[config.mk]
export PLATFORM = asap7
export DESIGN_NAME = cycenc_arb_ctrl
export DESIGN_NICKNAME = d
export VERILOG_FILES = /design/src/rtl/cycenc_arb_ctrl.sv
export SDC_FILE = /design/constraint.sdc
export NUM_CORES = 1
export LEC_CHECK = 0
export ABC_AREA = 0
export BUFFER_PORTS_ARGS = -buffer_cell BUFx2_ASAP7_75t_R
export CORE_UTILIZATION = 51
export CORNER = BC
export CTS_BUF_LIST = BUFx2_ASAP7_75t_R
export DETAILED_ROUTE_END_ITERATION = 8
export HOLD_SLACK_MARGIN = 6.0
export PLACE_DENSITY = 0.92
export SLEW_MARGIN = 30
export SYNTH_ARGS = -nofsm -noshare
export SYNTH_HDL_FRONTEND = slang
export SYNTH_SLANG_ARGS = --single-unit
export TNS_END_PERCENT = 30
[constraint.sdc]
# times in ps, capacitances in fF
create_clock -name clk -period 220 [get_ports clk]
set_input_delay 22 -clock clk [delete_from_list [all_inputs] [get_ports clk]]
set_output_delay 22 -clock clk [all_outputs]
set_load 2 [all_outputs]
[src/rtl/cycenc_arb_ctrl.sv]
// cycenc_arb_ctrl: two-requester round-robin front end sharing one (7,4) cyclic encoder LFSR, g(x)=1+x+x^3.
// Define CYCENC_STAT_EN to enable the frame_cnt completed-codeword counter; otherwise frame_cnt is tied to 0.
module cycenc_arb_ctrl (
    input  logic       clk,
    input  logic       rst,
    input  logic [1:0] req_valid,
    input  logic [3:0] req_msg0,
    input  logic [3:0] req_msg1,
    output logic [1:0] req_ready,
    output logic       out_valid,
    input  logic       out_ready,
    output logic [6:0] out_code,
    output logic       out_id,
    output logic       busy,
    output logic [7:0] frame_cnt
);
    typedef enum logic [1:0] {IDLE, SHIFT, OUT} state_t;
    state_t state, state_nxt;
    logic       ptr, gid, accept, fb, done, id;
    logic [3:0] msg;
    logic [2:0] s;
    logic [1:0] cnt;
    always_comb begin
        state_nxt = state;
        gid       = (req_valid == 2'b11) ? ptr : req_valid[1];
        req_ready = (state == IDLE && rst && |req_valid) ? (gid ? 2'b10 : 2'b01) : 2'b00;
        accept    = |(req_valid & req_ready);
        // ~cnt walks the message MSB first: cnt 0..3 selects bit 3..0
        fb        = msg[~cnt] ^ s[2];
        done      = (state == OUT) && out_ready;
        case (state)
            IDLE:    state_nxt = accept ? SHIFT : IDLE;
            SHIFT:   state_nxt = (cnt == 2'd3) ? OUT : SHIFT;
            OUT:     state_nxt = out_ready ? IDLE : OUT;
            default: state_nxt = IDLE;
        endcase
    end
    always_ff @(posedge clk) begin
        if (!rst) begin
            state <= IDLE;
            ptr   <= 1'b0;
            msg   <= '0;
            id    <= 1'b0;
            s     <= '0;
            cnt   <= '0;
        end else begin
            state <= state_nxt;
            if (accept) begin
                ptr <= ~gid;
                msg <= gid ? req_msg1 : req_msg0;
                id  <= gid;
                s   <= '0;
                cnt <= '0;
            end else if (state == SHIFT) begin
                s   <= {s[1], s[0] ^ fb, fb};
                cnt <= cnt + 2'd1;
            end
        end
    end
    assign out_valid = (state == OUT);
    assign out_code  = out_valid ? {msg, s} : 7'd0;
    assign out_id    = out_valid & id;
    assign busy      = (state != IDLE);
`ifdef CYCENC_STAT_EN
    always_ff @(posedge clk) begin
        if (!rst) frame_cnt <= '0;
        else if (done) frame_cnt <= frame_cnt + 8'd1;
    end
`else
    assign frame_cnt = 8'd0;
`endif
endmodule

==> results of run 1 <==
-- worst register-to-register path, stage by stage, from the launching register on --
cell and delay (ps):
DFFHQNx1 52, OA211x2 45, NAND2x2 19, NOR2x2 13, AO22x1 22, AO22x2 18
-- cell type report --
class	instances	area, um^2	share of cell area (%)
inverter	14	0.612	4.44
tie	8	0.350	2.54
clock buffer	4	0.292	2.12
multi-input combinational	56	5.82	42.2
tap	32	0.933	6.77
timing repair buffer	27	1.98	14.4
sequential	13	3.79	27.5
-- cells by family (layout without fill, tap and decap cells) --
logic type                Yosys count  count (layout)  synth area share (%)
and+or+nand+nor                    30              30                  24.7
buffers and inverters              25              45                  12.9
AOI/OAI and AO/OA                  22              22                  22.0
DFF                                13              13                  34.2
xor gates and xnor gates            4               4                  5.79
other                               1               8                 0.395
-- through the flow --
step / hold WS (ps) / power, mW / cells / util (%) / area, um^2
finish: 8.45 / 0.211 / 154 / 69.5 / 13.8
global route: 7.56 / 0.217 / 154 / 69.5 / 13.8
CTS: 7.35 / 0.211 / 154 / 69.5 / 13.8
detailed placement: 38.4 / 0.159 / 148 / 67.3 / 13.3
global placement: 38.3 / 0.158 / 148 / 67.3 / 13.3
floorplan: 26.1 / 0.152 / 102 / - / 11.4
-- cell usage in the layout (no fill, tap or decap) --
master and instances:
BUFx2 30, INVx1 14, DFFHQNx1 13, NAND2x1 9, AND3x1 8, OA211x2 8, TIELOx1 8, AO21x1 7
NOR2x1 6, XNOR2x2 4, AO22x1 3, AND2x2 2, OR2x2 2, OA21x2 2, NAND2x2 1, NOR2x2 1
OR3x1 1, OAI22x1 1, AO22x2 1, BUFx3 1
-- worst max-delay path by stage --
stage | start | to | slack [ps] | depth (start not counted)
final | state[1] | req_ready[1] | 19 | 4
after global routing | state[1] | req_ready[1] | 12 | 4
after CTS | state[1] | req_ready[1] | 20 | 4
after detailed placement | state[1] | msg[1] | 49 | 5
after global placement | state[1] | msg[1] | 54 | 5
after floorplan | state[1] | msg[1] | 54 | 5
-- metal layers --
layer	GRT usage, %	vias up	routed length (um)
M1	-	348	-
M4	3.88	17	24
M7	0	-	0
M5	3.28	0	13
M3	12.4	51	98
M2	12.3	406	75
M6	0	0	0
-- repair_timing --
action,4_1_cts,5_1_grt
hold buffers,2,0
endpoints found under the setup margin,0,0
endpoints found under the hold margin,2,0
-- state kept, by name, summed over array words and instances (netlist names) --
| register | cells |
|---|---|
| msg | 4 |
| s | 3 |
| cnt | 2 |
| state | 2 |
| id | 1 |
| ptr | 1 |
-- power breakdown --
group	switching (mW)	leakage, nW	internal [mW]
Combinational	0.0264	5.61	0.0279
Clock	0.0294	0.174	0.0242
Sequential	0.00505	2.11	0.0977
Total	0.0609	7.90	0.150
==> results by group, run 1 <==
Pwr
  – Leakage: 7.90 nW
  – Worst vdd ir: 5250 uV
  – Power Dens Cells: 15,300 nW/um^2

Routing
  – Routed Antenna Nets: 0
  – Routed WL per cell: approximately 1.4 um
  – Avg Vias per Cell: 5.34
  – Drt pass-1 iters: 4
  – DR iter-0 viols: 13
  – WL final: 211 um
  – # DRC: 0
  – Via count: 822

Finish
  – Share of cells above drive strength 1: 42.6%
  – Area Growth Syn to Fin: 24.3%
  – Fin nets: roughly 140
  – Fillers: about 110
  – Ant diodes: 0

Die
  – Die height: ~6.7 um
  – Ports: 33
  – Die width: 6.66 um
  – Starting Density: 55.9%
  – Number of core rows: 16
  – Core footprint: slightly below 20 um^2
  – DIE AREA: 44.4 um^2

Yosys
  – Top-area cell type share of the netlist area: 34.2%
  – Post-synthesis cell count: 95
  – Synthesis warning total: 1
  – Syn_area_per_cell: roughly 0.12 um^2
  – Register area share after synthesis: 34.2%
  – Post-synthesis register bit count: 13
  – Dominant cell type by area after synthesis: DFFHQNx1
  – Largest cells by area after synthesis: DFFHQNx1 (34%), OA211x2 (8.4%), NAND2x1 (7.1%)
  – Post-synth top cells: INVx1 (14), DFFHQNx1 (13), BUFx2 (10)
  – Ys async rst share: 0%
  – Mapped Area: approximately 11 um^2
  – Top FF cell, synth: DFFHQNx1
  – Synth cell types: 20
  – Most frequent cell after synthesis: INVx1

STA
  – Slew HR: 85.5%
  – Hold Violations, Final: 0
  – Clk_skew: 1.76 ps
  – Setup WS post-layout: 19.0 ps
  – Minimum clock period: just over 200 ps
  – Final period util: 91.4%
  – Setup-failing EPs final: 0
  – RSZ-0062 raised after global routing: no
  – Slew @ Worst Pin: 46.4 ps
  – Fmax: 4.97 GHz
  – Pins Over Slew Limit: 0
  – Setup TNS: 0 ps

Worst setup path
  – Required @ worst endpoint: 198 ps
  – Critical Path, Cell by Cell: OA211x2 -> NAND2x2 -> NOR2x2 -> BUFx2
  – Worst R2R Path Depth: 5
  – Reg-to-Reg Start: state[1]
  – Crit Path Category: reg -> out
  – Worst path max stage delay: 52 ps
  – Reg-to-reg slack, setup: 49 ps
  – CP Max Fanout: 7
  – CP startpoint kind: flip-flop
  – Worst Setup End Kind: primary output
  – Slowest CP cell: DFFHQNx1
  – CP arrival: 179 ps
  – CP Buf/Inv Count: 1
  – Top Family by Delay on Critical Path: flip-flops
  – Reg2reg end: msg[1]

Placed design
  – Worst slack, placed: 49.1 ps
  – PortBufs: 24
  – RePlAce Congestion: 0.477
  – Detailed placer's ending HPWL: approximately 170 um

Clock network
  – Clk sinks: 13
  – CTS Root Buffer Type: BUFx2
  – Total CTS buffers: 3
  – CTS tree: built
  – Clk slew on worst S/H paths: roughly 18 ps
  – Number of gates resized after CTS: 0
  – Worst-skew pair later-pin latency: 30 ps
  – Postcts setup bufs: 0
  – Clock Tree Buf Depth: 2
  – H-Tree Depth: 1

Global routing
  – Largest net degree at the start of global routing: 12
  – GR Overflow Total: 0
  – First-pass GRT wire length: 356 um
  – Vias in the first global route: 819
  – Overall routing resource usage: 6.45%

Hold path
  – Hold path depth: 3
  – Min-Delay Endpoint: state[1]
  – Hold WC Path Type: in -> reg
  – Min-delay src: out_ready

Outcome
  – Outcome: completed

Job
  – Max cap viols: 0
(Power assumes the default switching activity.)
==> inputs of run 2 (changes only) <==
==> constraint.sdc (replaced) <==
# times in ps, capacitances in fF
create_clock -name clk -period 220 [get_ports clk]
set_input_delay 44 -clock clk [delete_from_list [all_inputs] [get_ports clk]]
set_output_delay 44 -clock clk [all_outputs]
set_load 2 [all_outputs]
==> results by group, run 2 (synthesized netlist as in run 1, its figures left out) <==
Outcome
  – Outcome: completed

STA
  – Clk_skew: 2.11 ps (+0.348 ps)
  – RSZ-0062 raised after global routing: no
  – Pins Over Slew Limit: 0 (unchanged)
  – Setup TNS: 0 ps (unchanged)
  – Setup-failing EPs final: 0 (unchanged)
  – Minimum clock period: 210 ps (+9.38 ps)
  – Hold Violations, Final: 0 (unchanged)
  – Fmax: 4.75 GHz (-4.5%)
  – Final period util: 95.6% (+4.3 points)
  – Hold_ws: 26.0 ps (+17.5 ps)
  – Slew @ Worst Pin: 47.1 ps (+0.686 ps)
  – Slew HR: 85.3% (-0.21 points)

Worst setup path
  – Crit. Startpoint: state[1]
  – Worst R2R Path Depth: 5 (unchanged)
  – Reg-to-reg slack, setup: 61 ps (+11 ps)
  – CP Max Fanout: 7 (unchanged)
  – CP arrival: 166 ps (-13 ps)
  – Crit Path Category: reg -> out
  – CP startpoint kind: flip-flop
  – Reg-to-Reg Start: state[1]
  – Required @ worst endpoint: 176 ps (-22 ps)
  – Worst Setup End Kind: primary output

Finish
  – Fin nets: 136 (unchanged)
  – Commonest non-fill, non-tap cell in the layout: BUFx2
  – Ant diodes: 0 (unchanged)
  – Share of cells above drive strength 1: 43.4% (+0.82 points)
  – Most frequent cells in the layout: BUFx2 (28), INVx1 (14), DFFHQNx1 (12), NAND2x1 (9)
  – Reg with most FFs: msg
  – Max reg flops: 4 (unchanged)
  – Fillers: 130 (+16%)
  – Post-route non-filler standard cell count: 154 (unchanged)
  – Largest registers: msg (4), s (3)
  – Area Growth Syn to Fin: 24.7%

Clock network
  – CTS tree: built
  – Clk sinks: 13 (unchanged)
  – Worst-skew pair later-pin latency: 31 ps (about the same)
  – Clk slew on worst S/H paths: 18 ps (about the same)
  – H-Tree Depth: 1 (unchanged)
  – Total CTS buffers: 3 (unchanged)
  – CTS Root Buffer Type: BUFx2
  – Clock Tree Buf Depth: 2 (unchanged)

Die
  – Starting Density: 55.9% (unchanged)
  – Ports: 33 (unchanged)
  – DIE AREA: 44.4 um^2 (unchanged)
  – Core footprint: 19.8 um^2 (unchanged)
  – Die height: 6.66 um (unchanged)
  – Die width: 6.66 um (unchanged)
  – Number of core rows: 16 (unchanged)

Placed design
  – RePlAce Congestion: 0.482 (+0.96%)
  – Placed cells: 148 (unchanged)
  – PortBufs: 24 (unchanged)
  – Detailed placer's ending HPWL: 176 um (+5.1%)

Global routing
  – Vias in the first global route: 838 (+2.3%)
  – GR Overflow Total: 0 (unchanged)
  – Largest net degree at the start of global routing: 12 (unchanged)
  – First-pass GRT wire length: 348 um (-2.2%)
  – Overall routing resource usage: 6.21% (-0.24 points)

Routing
  – Drt pass-1 iters: 2 (-2)
  – DR iter-0 viols: 21 (+8)
  – Routed Antenna Nets: 0 (unchanged)
  – Via count: 834 (+1.5%)
  – Routed wl M4: 22 um (-8.3%)
  – Routed WL per cell: 1.36 um (-0.95%)
  – M2 WL: 76 um (+1.3%)
  – # DRC: 0 (unchanged)
  – Avg Vias per Cell: 5.42 (+1.5%)
  – WL final: 209 um (-0.95%)
  – Top sig layer: M5
  – Wire length on M3: 99 um (+1.0%)

Hold path
  – Hold WC Path Type: in -> reg
  – Hold path depth: 2 (-1)
  – Min-delay src: req_msg0[1]

Pwr
  – Pwr Total: 210 uW (-0.33%)
  – Worst vdd ir: 4030 uV (-23%)
  – Power Dens Cells: 15,200 nW/um^2 (-0.65%)
  – Leakage: 8.17 nW (+3.4%)

Job
  – Max cap viols: 0 (unchanged)
run 2: changes by cell type in the layout (fill, tap and decap cells not counted):
cell	delta
DFFHQNx2	+1
BUFx3	+2
BUFx2	-2
DFFHQNx1	-1
run 2: critical path: stages (launching register included):
cell	delay, ps
DFFHQNx2	47
OA211x2	38
NAND2x2	19
NOR2x2	12
BUFx2	19
run 2: cell type report:
class | instances | area (um^2) | area share [%]
clock buffer | 4 | 0.292 | 2.11
inverter | 14 | 0.612 | 4.43
multi-input combinational | 56 | 5.82 | 42.1
sequential | 13 | 3.81 | 27.5
tap | 32 | 0.933 | 6.75
tie | 8 | 0.350 | 2.53
timing repair buffer | 27 | 2.01 | 14.6
run 2: path summary, 6_finish.rpt:
| path | end |
|---|---|
| setup / recovery | req_ready[1] |
| hold / removal | msg[1] |
| setup reg to reg | msg[1] |
| hold reg to reg | ptr |
run 2: metal layers:
layer,up-vias,global-route usage [%]
M1,348,-
M2,418,12.8
M3,51,11.7
M4,17,3.50
M5,0,2.78
M6,0,0
M7,-,0
run 2: per-stage QoR:
step	area (um^2)	setup WS [ps]	utilization, %
after floorplan	11.4	54.1	-
after global placement	13.3	37.7	67.3
after detailed placement	13.3	34.8	67.3
after CTS	13.6	1.25	68.8
after global routing	13.8	5.07	69.7
final	13.8	9.57	69.7
run 2: power by group:
group          switching [mW]  internal (mW)
logic                  0.0263         0.0273
clock network          0.0294         0.0242
registers             0.00501         0.0977
run 2: timing repair:
| item | CTS | global route |
|---|---|---|
| setup buffers | 0 | 2 |
| hold buffers | 0 | 0 |
| hold endpoints to repair | 0 | 0 |
| pin swaps | 0 | 1 |
| resized for setup | 1 | 0 |
| endpoints found under the setup margin | 1 | 1 |
==> inputs of run 3 (changes only) <==
--- a/config.mk
+++ b/config.mk
@@ -7,12 +7,12 @@
 export LEC_CHECK = 0
 export ABC_AREA = 0
 export BUFFER_PORTS_ARGS = -buffer_cell BUFx2_ASAP7_75t_R
-export CORE_UTILIZATION = 51
+export CORE_UTILIZATION = 53
 export CORNER = BC
-export CTS_BUF_LIST = BUFx2_ASAP7_75t_R
+export CTS_BUF_LIST = BUFx16f_ASAP7_75t_R
 export DETAILED_ROUTE_END_ITERATION = 8
 export HOLD_SLACK_MARGIN = 6.0
-export PLACE_DENSITY = 0.92
+export PLACE_DENSITY = 0.95
 export SLEW_MARGIN = 30
 export SYNTH_ARGS = -nofsm -noshare
 export SYNTH_HDL_FRONTEND = slang
==> constraint.sdc (replaced) <==
# times in ps, capacitances in fF
create_clock -name clk -period 245 [get_ports clk]
set_input_delay 49 -clock clk [delete_from_list [all_inputs] [get_ports clk]]
set_output_delay 49 -clock clk [all_outputs]
set_load 2 [all_outputs]
==> results by group, run 3 (synthesized netlist as in run 1, its figures left out) <==
Outcome
  – Outcome: completed

Routing
  – Via count: 864 (+3.6%)
  – Routed WL per cell: 1.45 um (+6.6%)
  – Routed Antenna Nets: 0 (unchanged)
  – DR iter-0 viols: 18 (-14%)
  – Avg Vias per Cell: 5.68 (+5.0%)
  – # DRC: 0 (unchanged)
  – Drt pass-1 iters: 2 (unchanged)
  – WL final: 220 um (+5.3%)

Pwr
  – Power Dens Cells: 20,300 nW/um^2 (+33%)
  – Worst vdd ir: 7570 uV (+88%)
  – Leakage: 8.63 nW (+5.7%)

Global routing
  – GR Overflow Total: 0 (unchanged)
  – First-pass GRT wire length: 347 um (-0.29%)
  – Vias in the first global route: 859 (+2.5%)
  – Largest net degree at the start of global routing: 12 (unchanged)
  – Overall routing resource usage: 6.49% (+0.27 points)

Die
  – Ports: 33 (unchanged)
  – Starting Density: 56.5% (+0.66 points)
  – Die height: 6.57 um (-1.3%)
  – Number of core rows: 16 (unchanged)
  – Die width: 6.57 um (-1.3%)
  – DIE AREA: 43.2 um^2 (-2.7%)
  – Core footprint: 19.6 um^2 (-1.2%)

Worst setup path
  – Worst Setup End Kind: primary output
  – Crit Path Category: reg -> out
  – CP Max Fanout: 7 (unchanged)
  – Required @ worst endpoint: 196 ps (+20 ps)
  – CP arrival: 172 ps (+5 ps)
  – CP startpoint kind: flip-flop

Clock network
  – CTS tree: built
  – Number of gates resized after CTS: 0 (-1)
  – H-Tree Depth: 1 (unchanged)
  – Clk slew on worst S/H paths: 7 ps (-11 ps)
  – Worst-skew pair later-pin latency: 28 ps (-3 ps)
  – Total CTS buffers: 3 (unchanged)
  – Postcts setup bufs: 0 (unchanged)
  – Clock Tree Buf Depth: 2 (unchanged)
  – # hold bufs at CTS: 0 (unchanged)
  – CTS Root Buffer Type: BUFx16f
  – Clk sinks: 13 (unchanged)

Placed design
  – PortBufs: 24 (unchanged)
  – RePlAce Congestion: 0.496 (+3.0%)
  – Detailed placer's ending HPWL: 169 um (-4.0%)

STA
  – Setup TNS: 0 ps (unchanged)
  – RSZ-0062 raised after global routing: no
  – Clk_skew: 1.13 ps (-0.981 ps)
  – Pins Over Slew Limit: 0 (unchanged)
  – Fmax: around 4.5 GHz
  – Minimum clock period: 221 ps
  – Hold Violations, Final: 0 (unchanged)
  – Hold_ws: 37.2 ps (+11.2 ps)
  – Final period util: 90.1%
  – Setup-failing EPs final: 0 (unchanged)
  – Slew @ Worst Pin: 48.1 ps (+0.961 ps)
  – Slew HR: 85.0% (-0.30 points)

Finish
  – Fin nets: 134 (-1.5%)
  – Reg with most FFs: msg
  – Area Growth Syn to Fin: 29.5%
  – Largest registers: msg (4), s (3)
  – Share of cells above drive strength 1: 40.8% (-2.6 points)
  – Ant diodes: 0 (unchanged)
  – Commonest non-fill, non-tap cell in the layout: BUFx2
  – Most frequent cells in the layout: BUFx2 (24), INVx1 (15), DFFHQNx1 (13), NAND2x1 (9)
  – Max reg flops: 4 (unchanged)

Hold path
  – Hold WC Path Type: in -> reg

Job
  – Max cap viols: 0 (unchanged)
-- run 3: changes by cell type in the layout (fill, tap and decap cells not counted) --
cell	change
BUFx2	-4
BUFx16f	+3
BUFx3	-2
DFFHQNx1	+1
DFFHQNx2	-1
INVx1	+1
-- run 3: stage by stage --
stage | total power [mW] | cell area (um^2) | setup slack, ps | utilization [%] | instances
global placement | 0.142 | 13.3 | 56.0 | 68.1 | 148
global route | 0.296 | 14.3 | 19.6 | 73.2 | 152
finish | 0.291 | 14.3 | 24.1 | 73.2 | 152
CTS | 0.291 | 14.3 | 24.5 | 73.2 | 152
floorplan | 0.137 | 11.4 | 77.6 | - | 102
detailed placement | 0.143 | 13.3 | 54.2 | 68.1 | 148
-- run 3: layout make-up --
type | instances | area [um^2]
tie cells | 8 | 0.350
clock inverters | 1 | 0.0437
flip-flops and latches | 13 | 3.79
inverters | 14 | 0.612
repair buffers | 25 | 1.84
fillers | 112 | 5.25
multi-input cells | 56 | 5.82
clock buffers | 3 | 0.962
well taps | 32 | 0.933
-- run 3: worst paths after layout --
path / from / endpoint / slack [ps] / cells past startpoint
max: state[1] / req_ready[1] / 24 / 4
min: req_msg0[1] / msg[1] / 37 / 2
max reg2reg: state[1] / msg[1] / 74 / 5
min reg2reg: ptr / ptr / 49 / 2
-- run 3: critical path, cell delays in order (launching register included) --
cell      delay, ps
DFFHQNx1         49
OA211x2          45
NAND2x2          19
NOR2x2           12
BUFx2            18
-- run 3: per-layer routing --
| metal | share of wire [%] | vias to the layer above | routed length (um) | GRT usage [%] |
|---|---|---|---|---|
| M7 | 0 | - | 0 | 0 |
| M6 | 0 | 0 | 0 | 0 |
| M5 | 10 | 0 | 23 | 4.67 |
| M4 | 11 | 25 | 24 | 4.06 |
| M3 | 48 | 66 | 105 | 13.1 |
| M2 | 30 | 429 | 67 | 10.2 |
| M1 | - | 344 | - | - |
-- run 3: power by group --
| part | internal [mW] | switching (mW) |
|---|---|---|
| Sequential | 0.0892 | 0.00465 |
| Combinational | 0.0245 | 0.0239 |
| Clock | 0.112 | 0.0360 |
| Total | 0.226 | 0.0646 |
